$ cat src/rtl/risc16_boot_loader.sv
// Streams a big-endian {start address, word count, data words} image into a 16-bit word memory.
// Define RISC16_LOADER_CHECKSUM_EN to expect a trailing 8-bit data checksum byte.
module risc16_boot_loader #(
  parameter int WORD_LENGTH = 16,
  parameter int ADDR_WIDTH  = 16
) (
  input  logic                   clk,
  input  logic                   rst,
  input  logic                   start,
  input  logic [7:0]             byteIn,
  input  logic                   byteValid,
  output logic                   byteReady,
  output logic [ADDR_WIDTH-1:0]  memAddress,
  output logic [WORD_LENGTH-1:0] memDataOut,
  output logic                   memWriteEn,
  output logic                   busy,
  output logic                   done,
  output logic                   error
);

  localparam logic [3:0] S_IDLE    = 4'd0;
  localparam logic [3:0] S_ADDR_HI = 4'd1;
  localparam logic [3:0] S_ADDR_LO = 4'd2;
  localparam logic [3:0] S_CNT_HI  = 4'd3;
  localparam logic [3:0] S_CNT_LO  = 4'd4;
  localparam logic [3:0] S_DATA_HI = 4'd5;
  localparam logic [3:0] S_DATA_LO = 4'd6;
  localparam logic [3:0] S_WRITE   = 4'd7;
  localparam logic [3:0] S_CSUM    = 4'd8;
  localparam logic [3:0] S_FIN     = 4'd9;

  // State entered once the last data word (or an empty header) has been handled.
`ifdef RISC16_LOADER_CHECKSUM_EN
  localparam logic [3:0] S_TAIL = S_CSUM;
`else
  localparam logic [3:0] S_TAIL = S_FIN;
`endif

  logic [3:0]             r_state;
  logic [7:0]             r_addr_hi;
  logic [ADDR_WIDTH-1:0]  r_addr;
  logic [WORD_LENGTH-1:0] r_data;
  logic [15:0]            r_count;
  logic                   w_accept;

  assign w_accept   = byteValid & byteReady;
  assign byteReady  = r_state inside {S_ADDR_HI, S_ADDR_LO, S_CNT_HI, S_CNT_LO,
                                      S_DATA_HI, S_DATA_LO, S_CSUM};
  assign busy       = !(r_state == S_IDLE || r_state == S_FIN);
  assign memWriteEn = (r_state == S_WRITE);
  assign done       = (r_state == S_FIN);
  assign memAddress = r_addr;
  assign memDataOut = r_data;

  // NOTE: async reset drops the FSM to IDLE at once; every register here uses <= so all
  // updates in one edge see the pre-edge values (r_count test in WRITE relies on this).
  always_ff @(posedge clk or posedge rst) begin
    if (rst) begin
      r_state   <= S_IDLE;
      r_addr_hi <= '0;
      r_addr    <= '0;
      r_data    <= '0;
      r_count   <= '0;
    end else begin
      case (r_state)
        S_IDLE, S_FIN: if (start) r_state <= S_ADDR_HI;
        S_ADDR_HI: if (w_accept) begin
          r_addr_hi <= byteIn;
          r_state   <= S_ADDR_LO;
        end
        S_ADDR_LO: if (w_accept) begin
          r_addr  <= ADDR_WIDTH'({r_addr_hi, byteIn[7:1], 1'b0});
          r_state <= S_CNT_HI;
        end
        S_CNT_HI: if (w_accept) begin
          r_count[15:8] <= byteIn;
          r_state       <= S_CNT_LO;
        end
        S_CNT_LO: if (w_accept) begin
          r_count[7:0] <= byteIn;
          r_state      <= ({r_count[15:8], byteIn} != 16'd0) ? S_DATA_HI : S_TAIL;
        end
        S_DATA_HI: if (w_accept) begin
          r_data[15:8] <= byteIn;
          r_state      <= S_DATA_LO;
        end
        S_DATA_LO: if (w_accept) begin
          r_data[7:0] <= byteIn;
          r_state     <= S_WRITE;
        end
        S_WRITE: begin
          r_addr  <= r_addr + ADDR_WIDTH'(2);
          r_count <= r_count - 16'd1;
          r_state <= (r_count == 16'd1) ? S_TAIL : S_DATA_HI;
        end
`ifdef RISC16_LOADER_CHECKSUM_EN
        S_CSUM: if (w_accept) r_state <= S_FIN;
`else
        S_CSUM: r_state <= S_FIN;
`endif
        default: r_state <= S_IDLE;
      endcase
    end
  end

`ifdef RISC16_LOADER_CHECKSUM_EN
  logic [7:0] r_csum;
  logic       r_error;

  always_ff @(posedge clk or posedge rst) begin
    if (rst) begin
      r_csum  <= '0;
      r_error <= 1'b0;
    end else if ((r_state == S_IDLE || r_state == S_FIN) && start) begin
      r_csum  <= '0;
      r_error <= 1'b0;
    end else if (w_accept && (r_state == S_DATA_HI || r_state == S_DATA_LO)) begin
      r_csum <= r_csum + byteIn;
    end else if (w_accept && r_state == S_CSUM) begin
      r_error <= (byteIn != r_csum);
    end
  end

  assign error = r_error;
`else
  assign error = 1'b0;
`endif

endmodule

$ cat config.mk
export PLATFORM = ihp-sg13g2
export DESIGN_NAME = risc16_boot_loader
export DESIGN_NICKNAME = d
export VERILOG_FILES = /design/src/rtl/risc16_boot_loader.sv
export SDC_FILE = /design/constraint.sdc
export NUM_CORES = 1
export LEC_CHECK = 0
export BUFFER_PORTS_ARGS = -buffer_cell sg13g2_buf_4
export CELL_PAD_IN_SITES_DETAIL_PLACEMENT = 0
export CELL_PAD_IN_SITES_GLOBAL_PLACEMENT = 1
export CORE_MARGIN = 25
export CORE_UTILIZATION = 46
export CTS_CLUSTER_SIZE = 5
export DETAILED_ROUTE_END_ITERATION = 10
export PLACE_DENSITY_LB_ADDON = 0.2
export SLEW_MARGIN = 20
export SYNTH_ARGS = -nofsm -noshare
export SYNTH_HDL_FRONTEND = slang
export SYNTH_SLANG_ARGS = --single-unit
export TNS_END_PERCENT = 1
$ cat constraint.sdc
create_clock -name clk -period 1.7 [get_ports clk]
set_input_delay 0.085 -clock clk [delete_from_list [all_inputs] [get_ports clk]]
set_output_delay 0.085 -clock clk [all_outputs]
set_load 0.01 [all_outputs]
==> metrics.txt, run 1 <==
# TYPE chip_impl_metric gauge
chip_impl_metric{name="dpl-instance-area",unit="mm²"} 0.00654
chip_impl_metric{name="achievable-frequency",unit="GHz"} 0.674
chip_impl_metric{name="wirelength_metal2",unit="µm"} 6730
chip_impl_metric{name="timing_worst_slew_pin_value",unit="ns"} 0.367
chip_impl_metric{name="yosys_warnings",unit=""} 1
chip_impl_metric{name="drtAntennaViolNets",unit=""} 0
chip_impl_metric{name="post_synth_inst_count",unit=""} 339
chip_impl_metric{name="fin_nets",unit=""} 440
chip_impl_metric{name="clkLatencyLatePin",unit="ns"} 0.33
chip_impl_metric{name="detailroute.wirelength.metal4",unit="µm"} 306
chip_impl_metric{name="number_of_clock_buffers_inserted_by_tritoncts",unit=""} 17
chip_impl_metric{name="clock_sink_count",unit=""} 59
chip_impl_metric{name="crit_required",unit="ns"} 1.91
chip_impl_info{name="critPathCaptureType",value="register"} 1
chip_impl_metric{name="cts_resized",unit=""} 0
chip_impl_info{name="unrepaired_setup_endpoints_after_global_routing",value="false"} 1
chip_impl_metric{name="post_synth.cell_area_avg",unit="µm²"} 17.0
chip_impl_metric{name="post-route-worst-setup-slack",unit="ns"} 0.217
chip_impl_metric{name="grt_start_max_net_pins",unit=""} 17
chip_impl_metric{name="die_ar",unit="mm²"} 0.0262
chip_impl_metric{name="layout.core_utilization",unit="%"} 58.1
chip_impl_metric{name="max_fanout_violation_count",unit=""} 1
chip_impl_metric{name="number_of_global_route_vias_before_repair",unit=""} 2901
chip_impl_info{name="clk_root_buffer_cell",value="buf_4"} 1
chip_impl_info{name="failing_checks",value="max-fanout violations"} 1
chip_impl_metric{name="grt_usage",unit="%"} 6.65
chip_impl_metric{name="pwr_density_cell",unit="mW/mm²"} 820
chip_impl_metric{name="first_pass_grt_wire_length",unit="µm"} 19500
chip_impl_metric{name="fin_setup_tns",unit="ns"} 0
chip_impl_metric{name="critical_path_arrival",unit="ns"} 1.69
chip_impl_metric{name="drt_first_iter_violations",unit=""} 189
chip_impl_metric{name="timing.max_slew.rel_slack",unit="%"} 85.4
chip_impl_metric{name="drt_wl_total",unit="µm"} 12400
chip_impl_metric{name="initial_utilization",unit="%"} 47.3
chip_impl_metric{name="final.setup_skew",unit="ns"} 0.00670
chip_impl_metric{name="grt-ovfl-total",unit=""} 0
chip_impl_info{name="min_from",value="start"} 1
chip_impl_metric{name="post-route-cell-area",unit="mm²"} 0.00709
chip_impl_metric{name="depth_of_the_cts_h_tree",unit=""} 4
chip_impl_metric{name="vias",unit=""} 2857
chip_impl_metric{name="hpwlAfterDp",unit="µm"} 9460
chip_impl_metric{name="detail_route.drc_violations",unit=""} 0
chip_impl_metric{name="final.period_utilization",unit="%"} 87.2
chip_impl_info{name="top_flip_flop_cell_by_instance_count_after_synthesis",value="dfrbpq_1"} 1
chip_impl_metric{name="routability_driven_placement_congestion_ratio",unit=""} 0.518
chip_impl_metric{name="r2r_slack",unit="ns"} 0.22
chip_impl_metric{name="vias_per_cell",unit=""} 6.63
chip_impl_info{name="crit_path_start_kind",value="register"} 1
chip_impl_metric{name="n_antenna_cell",unit=""} 0
chip_impl_metric{name="hold-path-cell-count",unit=""} 4
chip_impl_metric{name="dp_worst_setup_slack",unit="ns"} 0.264
chip_impl_info{name="worstSetupPathType",value="reg2reg"} 1
chip_impl_metric{name="cts.reportedPaths.clkPinSlew",unit="ns"} 0.03
chip_impl_metric{name="final-hold-violation-count",unit=""} 0
chip_impl_metric{name="max-vdd-ir-drop",unit="mV"} 13.3
chip_impl_metric{name="drv.max_cap_violation_count",unit=""} 0
chip_impl_metric{name="worstPathMaxFanout",unit=""} 6
chip_impl_metric{name="power",unit="W"} 0.00581
chip_impl_metric{name="core",unit="mm²"} 0.0122
chip_impl_metric{name="power.static_leakage",unit="nW"} 367
chip_impl_metric{name="std_cell_rows",unit=""} 29
chip_impl_info{name="worstReg2RegStart",value="memAddress[2]$_DFFE_PP0P_"} 1
chip_impl_metric{name="tapcell.inserted",unit=""} 0
chip_impl_info{name="critical_path.startpoint",value="memAddress[2]$_DFFE_PP0P_"} 1
chip_impl_metric{name="count_of_boundary_i_o_pins",unit=""} 49
chip_impl_metric{name="fp.dieW",unit="µm"} 162
chip_impl_metric{name="route.detailed.wl_per_inst",unit="µm"} 28.9
chip_impl_metric{name="metal3_length",unit="µm"} 5410
chip_impl_info{name="cts_tree",value="done"} 1
chip_impl_metric{name="drive_above_1_share",unit="%"} 16.5
chip_impl_info{name="hold_class",value="in2reg"} 1
chip_impl_metric{name="post_synth_instance_area",unit="mm²"} 0.00577
chip_impl_metric{name="reg2regPathDepth",unit=""} 5
chip_impl_metric{name="min_clock_period_post_route",unit="ns"} 1.48
chip_impl_metric{name="die_h",unit="µm"} 162
chip_impl_metric{name="cts-root-to-sink-buffers",unit=""} 2
chip_impl_metric{name="area.growth.synth_to_final",unit="%"} 22.9
chip_impl_metric{name="drt-pass1-iter-count",unit=""} 4
chip_impl_metric{name="synth.yosys.seq_area_share",unit="%"} 50.1
chip_impl_metric{name="port-buffer-count",unit=""} 46
chip_impl_metric{name="ys_seq_elements",unit=""} 59
chip_impl_info{name="outcome",value="complete, but fails checks"} 1
chip_impl_metric{name="report.final.slew_viol_count",unit=""} 0
chip_impl_metric{name="setup-violations-final",unit=""} 0
chip_impl_metric{name="grt_antenna_before_repair",unit=""} 0
chip_impl_metric{name="synth.distinct_cells",unit=""} 29
-- power by group --
part | switching, W | internal, W
clock | 0.000410 | 0.000716
sequential | 0.000397 | 0.00274
combinational | 0.000695 | 0.000850
-- worst paths after layout --
path                                         endpoint
setup / recovery           memAddress[15]$_DFFE_PP0P_
hold / removal                 r_state[3]$_DFFE_PP0P_
setup reg to reg           memAddress[15]$_DFFE_PP0P_
hold reg to reg            memAddress[12]$_DFFE_PP0P_
max in group asynchronous    r_addr_hi[1]$_DFFE_PP0P_
min in group asynchronous      r_count[6]$_DFFE_PP0P_
-- cell usage after synthesis, types with 5 or more instances --
master / instances / area, µm²
a21oi_1: 31 / 281
a221oi_1: 18 / 261
a22oi_1: 8 / 86.8
and2_1: 7 / 63.5
and3_1: 7 / 88.9
buf_1: 16 / 116
dfrbpq_1: 59 / 2890
inv_1: 24 / 131
mux2_1: 27 / 490
nand2_1: 21 / 152
nand2b_1: 6 / 54.4
nand3_1: 6 / 54.4
nor2_1: 27 / 196
nor2b_1: 7 / 63.5
nor3_1: 13 / 118
nor4_1: 6 / 65.3
o21ai_1: 24 / 218
or4_1: 5 / 72.6
-- cells by family (layout without fill, tap and decap cells) --
| logic type | count (synthesis) | in the layout | share of synthesized area, % |
|---|---|---|---|
| buffers and inverters | 43 | 134 | 5.00 |
| and+or+nand+nor | 121 | 121 | 19.9 |
| muxes | 27 | 27 | 8.49 |
| AOI/OAI and AO/OA | 85 | 85 | 15.6 |
| other | 1 | 2 | 0.126 |
| DFF | 59 | 59 | 50.1 |
| xor gates and xnor gates | 3 | 3 | 0.755 |
-- timing repair --
action                                 4_1_cts  5_1_grt
endpoints found under the hold margin       32        0
hold buffers                                 8        0
setup buffers                                0        0
-- critical path, stage by stage (launching register included) --
cell and delay [ns]:
dfrbpq_1 0.24, and4_1 0.25, nand4_1 0.36, nor4_2 0.28
and4_1 0.21, nor3_1 0.03
-- area by class of cell --
| class | instances | area, µm² |
|---|---|---|
| tie cells | 2 | 14.5 |
| repair buffers | 88 | 1050 |
| flip-flops and latches | 59 | 2890 |
| multi-input cells | 236 | 2580 |
| inverters | 24 | 131 |
| fillers | 643 | 5120 |
| clock inverters | 5 | 27.2 |
| clock buffers | 17 | 392 |
-- flip-flops by register name, indices dropped and copies added, names as in the netlist --
name	cells
memDataOut	16
r_count	16
memAddress	15
r_addr_hi	8
r_state	4
-- layer usage --
metal | part of all wire (%) | track usage, %
Metal5 | 0 | 0
Metal4 | 2.5 | 0
Metal3 | 43 | 10.4
Metal2 | 54 | 17.0
-- per-stage QoR --
stage          hold slack [ns]  cells
6_report                0.0771    431
5_1_grt                 0.0721    431
4_1_cts                 0.0657    431
3_5_place_dp             0.305    401
3_3_place_gp             0.303    401
2_1_floorplan            0.195    340
-- placed cells by master, fill, tap and decap left out, types with 7 or more instances in the layout --
cell type and count:
inv_1 29, a22oi_1 8, mux2_1 27, dlygate4sd3_1 8, o21ai_1 24, nand2_1 21, dfrbpq_1 59, nor2b_1 7
nor3_1 13, and3_1 7, a221oi_1 18, a21oi_1 31, nor2_1 27, and2_1 7, buf_4 47, buf_1 30
buf_8 16
(Power assumes the default switching activity.)
==> inputs of run 2 (changes only) <==
--- a/config.mk
+++ b/config.mk
@@ -12,6 +12,7 @@
 export CORE_UTILIZATION = 46
 export CTS_CLUSTER_SIZE = 5
 export DETAILED_ROUTE_END_ITERATION = 10
+export HOLD_SLACK_MARGIN = 0.08
 export PLACE_DENSITY_LB_ADDON = 0.2
 export SLEW_MARGIN = 20
 export SYNTH_ARGS = -nofsm -noshare
==> run 2 against run 1 <==
The run still ends with max-fanout violations unresolved. Fmax is 0.12% lower. Utilization rose by 0.27 points. Die area unchanged. Flip-flop and latch count is the same. Global-route usage barely moved. Non-clock buffer count is 2 higher. Design area is 0.46% higher. Critical path type unchanged. Largest power group unchanged.
==> metrics.txt, run 2 (synthesis gave the netlist of run 1 again) <==
# TYPE chip_impl_metric gauge
chip_impl_metric{name="max-vdd-ir-drop",unit="mV"} 13.3
chip_impl_metric{name="drt_first_iter_violations",unit=""} 211
chip_impl_metric{name="detail_route.drc_violations",unit=""} 0
chip_impl_metric{name="timing_worst_slew_pin_value",unit="ns"} 0.362
chip_impl_info{name="cp_delay_by_family_top",value="simple AND/OR/NAND/NOR gates"} 1
chip_impl_metric{name="pwr_density_cell",unit="mW/mm²"} 816
chip_impl_metric{name="grt_antenna_before_repair",unit=""} 0
chip_impl_metric{name="vias_per_cell",unit=""} 6.65
chip_impl_metric{name="port-buffer-count",unit=""} 46
chip_impl_metric{name="drv.max_cap_violation_count",unit=""} 0
chip_impl_info{name="worstReg2RegEnd",value="memAddress[15]$_DFFE_PP0P_"} 1
chip_impl_info{name="layout_common_cells",value="dfrbpq_1 (59), buf_4 (47), a21oi_1 (31)"} 1
chip_impl_metric{name="drtAntennaViolNets",unit=""} 0
chip_impl_metric{name="fin_setup_tns",unit="ns"} 0
chip_impl_metric{name="report.final.slew_viol_count",unit=""} 0
chip_impl_info{name="outcome",value="complete, but fails checks"} 1
chip_impl_info{name="crit_path_top_delay_cell",value="nand4_1"} 1
chip_impl_metric{name="r2r_slack",unit="ns"} 0.22
chip_impl_metric{name="die_h",unit="µm"} 162
chip_impl_metric{name="max_fanout_violation_count",unit=""} 1
chip_impl_metric{name="number_of_clock_buffers_inserted_by_tritoncts",unit=""} 17
chip_impl_metric{name="tapcell.inserted",unit=""} 0
chip_impl_info{name="critical_path.startpoint",value="memAddress[2]$_DFFE_PP0P_"} 1
chip_impl_info{name="cts_tree",value="done"} 1
chip_impl_metric{name="min_clock_period_post_route",unit="ns"} 1.48
chip_impl_metric{name="final-hold-violation-count",unit=""} 0
chip_impl_metric{name="die_ar",unit="mm²"} 0.0262
chip_impl_metric{name="cts_resized",unit=""} 0
chip_impl_metric{name="clock_sink_count",unit=""} 59
chip_impl_metric{name="cts-root-to-sink-buffers",unit=""} 2
chip_impl_metric{name="crit_required",unit="ns"} 1.91
chip_impl_metric{name="final.setup_skew",unit="ns"} 0.00695
chip_impl_metric{name="post-cts-setup-buffers",unit=""} 0
chip_impl_metric{name="power.static_leakage",unit="nW"} 366
chip_impl_metric{name="area.growth.synth_to_final",unit="%"} 23.5
chip_impl_info{name="crit_path_start_kind",value="register"} 1
chip_impl_metric{name="timing.max_slew.rel_slack",unit="%"} 85.6
chip_impl_metric{name="route.detailed.wl_per_inst",unit="µm"} 28.7
chip_impl_metric{name="depth_of_the_cts_h_tree",unit=""} 4
chip_impl_metric{name="largest_stage_delay_worst_path",unit="ns"} 0.35
chip_impl_metric{name="power",unit="W"} 0.00581
chip_impl_metric{name="cts.reportedPaths.clkPinSlew",unit="ns"} 0.03
chip_impl_metric{name="drt-pass1-iter-count",unit=""} 4
chip_impl_metric{name="routability_driven_placement_congestion_ratio",unit=""} 0.518
chip_impl_metric{name="reg2regPathDepth",unit=""} 5
chip_impl_metric{name="n_antenna_cell",unit=""} 0
chip_impl_metric{name="drt_wl_total",unit="µm"} 12400
chip_impl_metric{name="clkLatencyLatePin",unit="ns"} 0.33
chip_impl_metric{name="grt-ovfl-total",unit=""} 0
chip_impl_metric{name="achievable-frequency",unit="GHz"} 0.674
chip_impl_metric{name="count_of_boundary_i_o_pins",unit=""} 49
chip_impl_info{name="unrepaired_setup_endpoints_after_global_routing",value="false"} 1
chip_impl_info{name="hold_class",value="in2async"} 1
chip_impl_metric{name="grt_start_max_net_pins",unit=""} 17
chip_impl_metric{name="grt_usage",unit="%"} 6.65
chip_impl_info{name="cpMostUsedCell",value="and4_1"} 1
chip_impl_metric{name="fp.dieW",unit="µm"} 162
chip_impl_metric{name="setup-violations-final",unit=""} 0
chip_impl_info{name="failing_checks",value="max-fanout violations"} 1
chip_impl_metric{name="critical_path_depth",unit=""} 5
chip_impl_metric{name="first_pass_grt_wire_length",unit="µm"} 19500
chip_impl_info{name="worstSetupPathType",value="reg2reg"} 1
chip_impl_metric{name="core",unit="mm²"} 0.0122
chip_impl_info{name="cp-endpoint",value="memAddress[15]$_DFFE_PP0P_"} 1
chip_impl_metric{name="vias",unit=""} 2879
chip_impl_metric{name="worstPathMaxFanout",unit=""} 6
chip_impl_metric{name="fin_nets",unit=""} 442
chip_impl_metric{name="worst-path-buf-inv",unit=""} 0
chip_impl_metric{name="initial_utilization",unit="%"} 47.3
chip_impl_info{name="critPathCaptureType",value="register"} 1
chip_impl_metric{name="drive_above_1_share",unit="%"} 16.4
chip_impl_info{name="worstReg2RegStart",value="memAddress[2]$_DFFE_PP0P_"} 1
chip_impl_info{name="crit_path_cell_trace",value="and4_1, nand4_1, nor4_2, and4_1, nor3_1"} 1
chip_impl_info{name="clk_root_buffer_cell",value="buf_4"} 1
chip_impl_metric{name="final.period_utilization",unit="%"} 87.3
chip_impl_metric{name="number_of_global_route_vias_before_repair",unit=""} 2913
chip_impl_metric{name="std_cell_rows",unit=""} 29
chip_impl_info{name="mostFrequentLayoutCell",value="dfrbpq_1"} 1
chip_impl_metric{name="hpwlAfterDp",unit="µm"} 9460
chip_impl_metric{name="critical_path_arrival",unit="ns"} 1.69
-- run 2: routing by layer --
metal	routed length (µm)	vias up	track usage [%]
Metal5	0	-	0
Metal4	319	0	0
Metal3	5430	65	10.4
Metal2	6700	1359	17.0
Metal1	-	1455	-
-- run 2: final cells by class --
| type | instances | area [µm²] |
|---|---|---|
| Fill cell | 641 | 5090 |
| Sequential cell | 59 | 2890 |
| Multi-Input combinational cell | 236 | 2580 |
| Timing Repair Buffer | 90 | 1090 |
| Clock buffer | 17 | 392 |
| Inverter | 24 | 131 |
| Clock inverter | 5 | 27.2 |
| Tie cell | 2 | 14.5 |
-- run 2: repair_timing --
action / in CTS / in global routing
endpoints found under the setup margin: 0 / 0
hold buffers: 10 / 0
endpoints found under the hold margin: 48 / 0
-- run 2: worst reg2reg max path, delay by kind of cell (launching register included) --
family / cells / stage delay, ns
flops: 1 / 0.24
simple gates: 5 / 1.13
-- run 2: how the worst min path moves through the flow --
stage	from	endpoint	slack [ns]	cells past startpoint
floorplan	byteIn[5]	r_count[5]$_DFFE_PP0P_	0.19	2
global placement	byteIn[0]	memDataOut[8]$_DFFE_PP0P_	0.30	2
detailed placement	byteIn[0]	r_addr_hi[0]$_DFFE_PP0P_	0.31	2
CTS	rst	r_count[6]$_DFFE_PP0P_	0.12	2
global route	rst	r_count[6]$_DFFE_PP0P_	0.13	2
finish	rst	r_count[6]$_DFFE_PP0P_	0.12	2
-- run 2: stage by stage --
stage                     hold WS, ns  area (µm²)  setup slack (ns)  util [%]  std cells
after floorplan                 0.195        5780             0.372         -        340
after global placement          0.303        6540             0.335      53.6        401
after detailed placement        0.305        6540             0.264      53.6        401
after CTS                       0.117        7120             0.244      58.3        433
after global routing            0.129        7120            0.0930      58.3        433
final                           0.120        7120             0.216      58.3        433
-- run 2: power breakdown --
group | total, W | switching, W | internal [W]
Clock | 0.00113 | 0.000409 | 0.000716
Combinational | 0.00155 | 0.000697 | 0.000853
Sequential | 0.00314 | 0.000397 | 0.00274
==> inputs of run 3 (changes only) <==
--- a/config.mk
+++ b/config.mk
@@ -6,7 +6,7 @@
 export NUM_CORES = 1
 export LEC_CHECK = 0
 export BUFFER_PORTS_ARGS = -buffer_cell sg13g2_buf_4
-export CELL_PAD_IN_SITES_DETAIL_PLACEMENT = 0
+export CELL_PAD_IN_SITES_DETAIL_PLACEMENT = 1
 export CELL_PAD_IN_SITES_GLOBAL_PLACEMENT = 1
 export CORE_MARGIN = 25
 export CORE_UTILIZATION = 46
==> run 3 against run 2 <==
The flow still finishes with violations (max-fanout violations). Total power is 0.83% higher. Clock power about the same. Die area unchanged. Fmax up 1.1%. Via count grew 0.28%. Routed wire length increased by 10%. Global-route usage is 0.59 points higher. Utilization decreased by 0.13 points. Clock skew shrank 0.0025 ns. Critical path type unchanged. Critical endpoint unchanged. Highest routed layer unchanged.
==> metrics.txt, run 3 (synthesis gave the netlist of run 1 again) <==
# TYPE chip_impl_metric gauge
chip_impl_metric{name="timing.max_slew.rel_slack",unit="%"} 86.3
chip_impl_metric{name="dpl-instance-area",unit="mm²"} 0.00654
chip_impl_metric{name="holdBufCountCts",unit=""} 9
chip_impl_info{name="failing_checks",value="max-fanout violations"} 1
chip_impl_metric{name="drv.max_cap_violation_count",unit=""} 0
chip_impl_metric{name="grt_antenna_before_repair",unit=""} 0
chip_impl_metric{name="vias",unit=""} 2887
chip_impl_metric{name="cts_resized",unit=""} 0
chip_impl_metric{name="std_cell_rows",unit=""} 29
chip_impl_metric{name="min_clock_period_post_route",unit="ns"} 1.47
chip_impl_metric{name="grt_start_max_net_pins",unit=""} 17
chip_impl_metric{name="metal3_length",unit="µm"} 5610
chip_impl_info{name="min_from",value="byteValid"} 1
chip_impl_metric{name="cts-root-to-sink-buffers",unit=""} 2
chip_impl_metric{name="place.detailed.instances",unit=""} 401
chip_impl_metric{name="hpwlAfterDp",unit="µm"} 10300
chip_impl_info{name="mostFrequentLayoutCell",value="dfrbpq_1"} 1
chip_impl_metric{name="layout.core_utilization",unit="%"} 58.2
chip_impl_info{name="unrepaired_setup_endpoints_after_global_routing",value="false"} 1
chip_impl_info{name="worstSetupPathType",value="reg2reg"} 1
chip_impl_metric{name="cts.reportedPaths.clkPinSlew",unit="ns"} 0.03
chip_impl_metric{name="crit_required",unit="ns"} 1.91
chip_impl_metric{name="power",unit="W"} 0.00586
chip_impl_metric{name="setup-violations-final",unit=""} 0
chip_impl_metric{name="post-route-cell-area",unit="mm²"} 0.00711
chip_impl_metric{name="pwr_density_cell",unit="mW/mm²"} 825
chip_impl_metric{name="wirelength_metal2",unit="µm"} 7920
chip_impl_metric{name="grtUsagemetal3",unit="%"} 10.2
chip_impl_metric{name="final-hold-violation-count",unit=""} 0
chip_impl_metric{name="area.growth.synth_to_final",unit="%"} 23.2
chip_impl_metric{name="number_of_clock_buffers_inserted_by_tritoncts",unit=""} 17
chip_impl_metric{name="n_antenna_cell",unit=""} 0
chip_impl_metric{name="report.final.slew_viol_count",unit=""} 0
chip_impl_metric{name="drt_first_iter_violations",unit=""} 166
chip_impl_metric{name="critical_path_arrival",unit="ns"} 1.67
chip_impl_metric{name="die_ar",unit="mm²"} 0.0262
chip_impl_metric{name="core",unit="mm²"} 0.0122
chip_impl_metric{name="routability_driven_placement_congestion_ratio",unit=""} 0.518
chip_impl_metric{name="tapcell.inserted",unit=""} 0
chip_impl_metric{name="detail_route.drc_violations",unit=""} 0
chip_impl_metric{name="achievable-frequency",unit="GHz"} 0.681
chip_impl_info{name="outcome",value="complete, but fails checks"} 1
chip_impl_info{name="critPathCaptureType",value="register"} 1
chip_impl_metric{name="drt-pass1-iter-count",unit=""} 4
chip_impl_info{name="global_route.peak_usage_layer",value="Metal2"} 1
chip_impl_metric{name="clkLatencyLatePin",unit="ns"} 0.32
chip_impl_metric{name="grt_usage",unit="%"} 7.24
chip_impl_metric{name="route.detailed.wl_per_inst",unit="µm"} 31.8
chip_impl_metric{name="detailroute.wirelength.metal4",unit="µm"} 184
chip_impl_metric{name="drt_wl_total",unit="µm"} 13700
chip_impl_info{name="crit_path_start_kind",value="register"} 1
chip_impl_metric{name="count_of_boundary_i_o_pins",unit=""} 49
chip_impl_metric{name="grtUsagemetal4",unit="%"} 0
chip_impl_info{name="layout_common_cells",value="dfrbpq_1 (59), buf_4 (47), a21oi_1 (31)"} 1
chip_impl_metric{name="first_pass_grt_wire_length",unit="µm"} 21400
chip_impl_info{name="clk_root_buffer_cell",value="buf_4"} 1
chip_impl_metric{name="final.period_utilization",unit="%"} 86.4
chip_impl_metric{name="timing_worst_slew_pin_value",unit="ns"} 0.343
chip_impl_metric{name="drtAntennaViolNets",unit=""} 0
chip_impl_metric{name="layout.cells.non_filler",unit=""} 432
chip_impl_metric{name="post-cts-setup-buffers",unit=""} 0
chip_impl_metric{name="drive_above_1_share",unit="%"} 16.4
chip_impl_metric{name="fp.dieW",unit="µm"} 162
chip_impl_metric{name="max_fanout_violation_count",unit=""} 1
chip_impl_metric{name="max-vdd-ir-drop",unit="mV"} 10.7
chip_impl_metric{name="worstPathMaxFanout",unit=""} 6
chip_impl_metric{name="vias_per_cell",unit=""} 6.68
chip_impl_metric{name="initial_utilization",unit="%"} 47.3
chip_impl_metric{name="port-buffer-count",unit=""} 46
chip_impl_metric{name="power.static_leakage",unit="nW"} 329
chip_impl_info{name="worstReg2RegStart",value="memAddress[2]$_DFFE_PP0P_"} 1
chip_impl_info{name="hold_class",value="in2reg"} 1
chip_impl_info{name="cts_tree",value="done"} 1
chip_impl_metric{name="number_of_global_route_vias_before_repair",unit=""} 3059
chip_impl_metric{name="depth_of_the_cts_h_tree",unit=""} 4
chip_impl_metric{name="fin_setup_tns",unit="ns"} 0
chip_impl_metric{name="final.setup_skew",unit="ns"} 0.00448
chip_impl_metric{name="clock_sink_count",unit=""} 59
chip_impl_metric{name="grtUsagemetal2",unit="%"} 19.9
chip_impl_metric{name="grt-ovfl-total",unit=""} 0
chip_impl_info{name="critical_path.startpoint",value="memAddress[2]$_DFFE_PP0P_"} 1
chip_impl_metric{name="die_h",unit="µm"} 162
chip_impl_metric{name="fin_nets",unit=""} 441
-- run 3: changes by cell type in the layout (fill, tap and decap cells not counted), sizes merged --
cell	delta
dlygate4sd3	-1
-- run 3: area by class of cell --
type                    count  area (µm²)
inverters                  24         131
multi-input cells         236        2580
clock buffers              17         392
repair buffers             89        1070
tie cells                   2        14.5
flip-flops and latches     59        2890
clock inverters             5        27.2
fillers                   776        5100
-- run 3: stage by stage --
stage               hold WS (ns)  setup slack (ns)
global route               0.103             0.105
floorplan                  0.195             0.372
CTS                       0.0832             0.258
finish                     0.105             0.231
detailed placement         0.304             0.273
global placement           0.303             0.335
-- run 3: power breakdown --
group	internal, W	switching [W]
combinational	0.000852	0.000734
sequential	0.00274	0.000414
clock	0.000715	0.000405
-- run 3: per-layer routing --
metal	part of all wire, %	up-vias
Metal2	58	1395
Metal3	41	40
Metal1	-	1452
Metal4	1.3	0
Metal5	0	-
-- run 3: worst paths after layout --
check	slack [ns]	cells after the start	to
worst min register to register	0.31	2	memAddress[12]$_DFFE_PP0P_
min in group asynchronous	0.11	2	r_count[14]$_DFFE_PP0P_
max in group asynchronous	1.10	4	memAddress[14]$_DFFE_PP0P_
worst max register to register	0.23	5	memAddress[15]$_DFFE_PP0P_
worst max-delay path	0.23	5	memAddress[15]$_DFFE_PP0P_
worst min-delay path	0.10	5	r_state[1]$_DFFE_PP0P_
-- run 3: critical path, stage by stage, from the launching register on --
cell,delay [ns]
dfrbpq_1,0.24
and4_1,0.26
nand4_1,0.34
nor4_2,0.27
and4_1,0.20
nor3_1,0.03
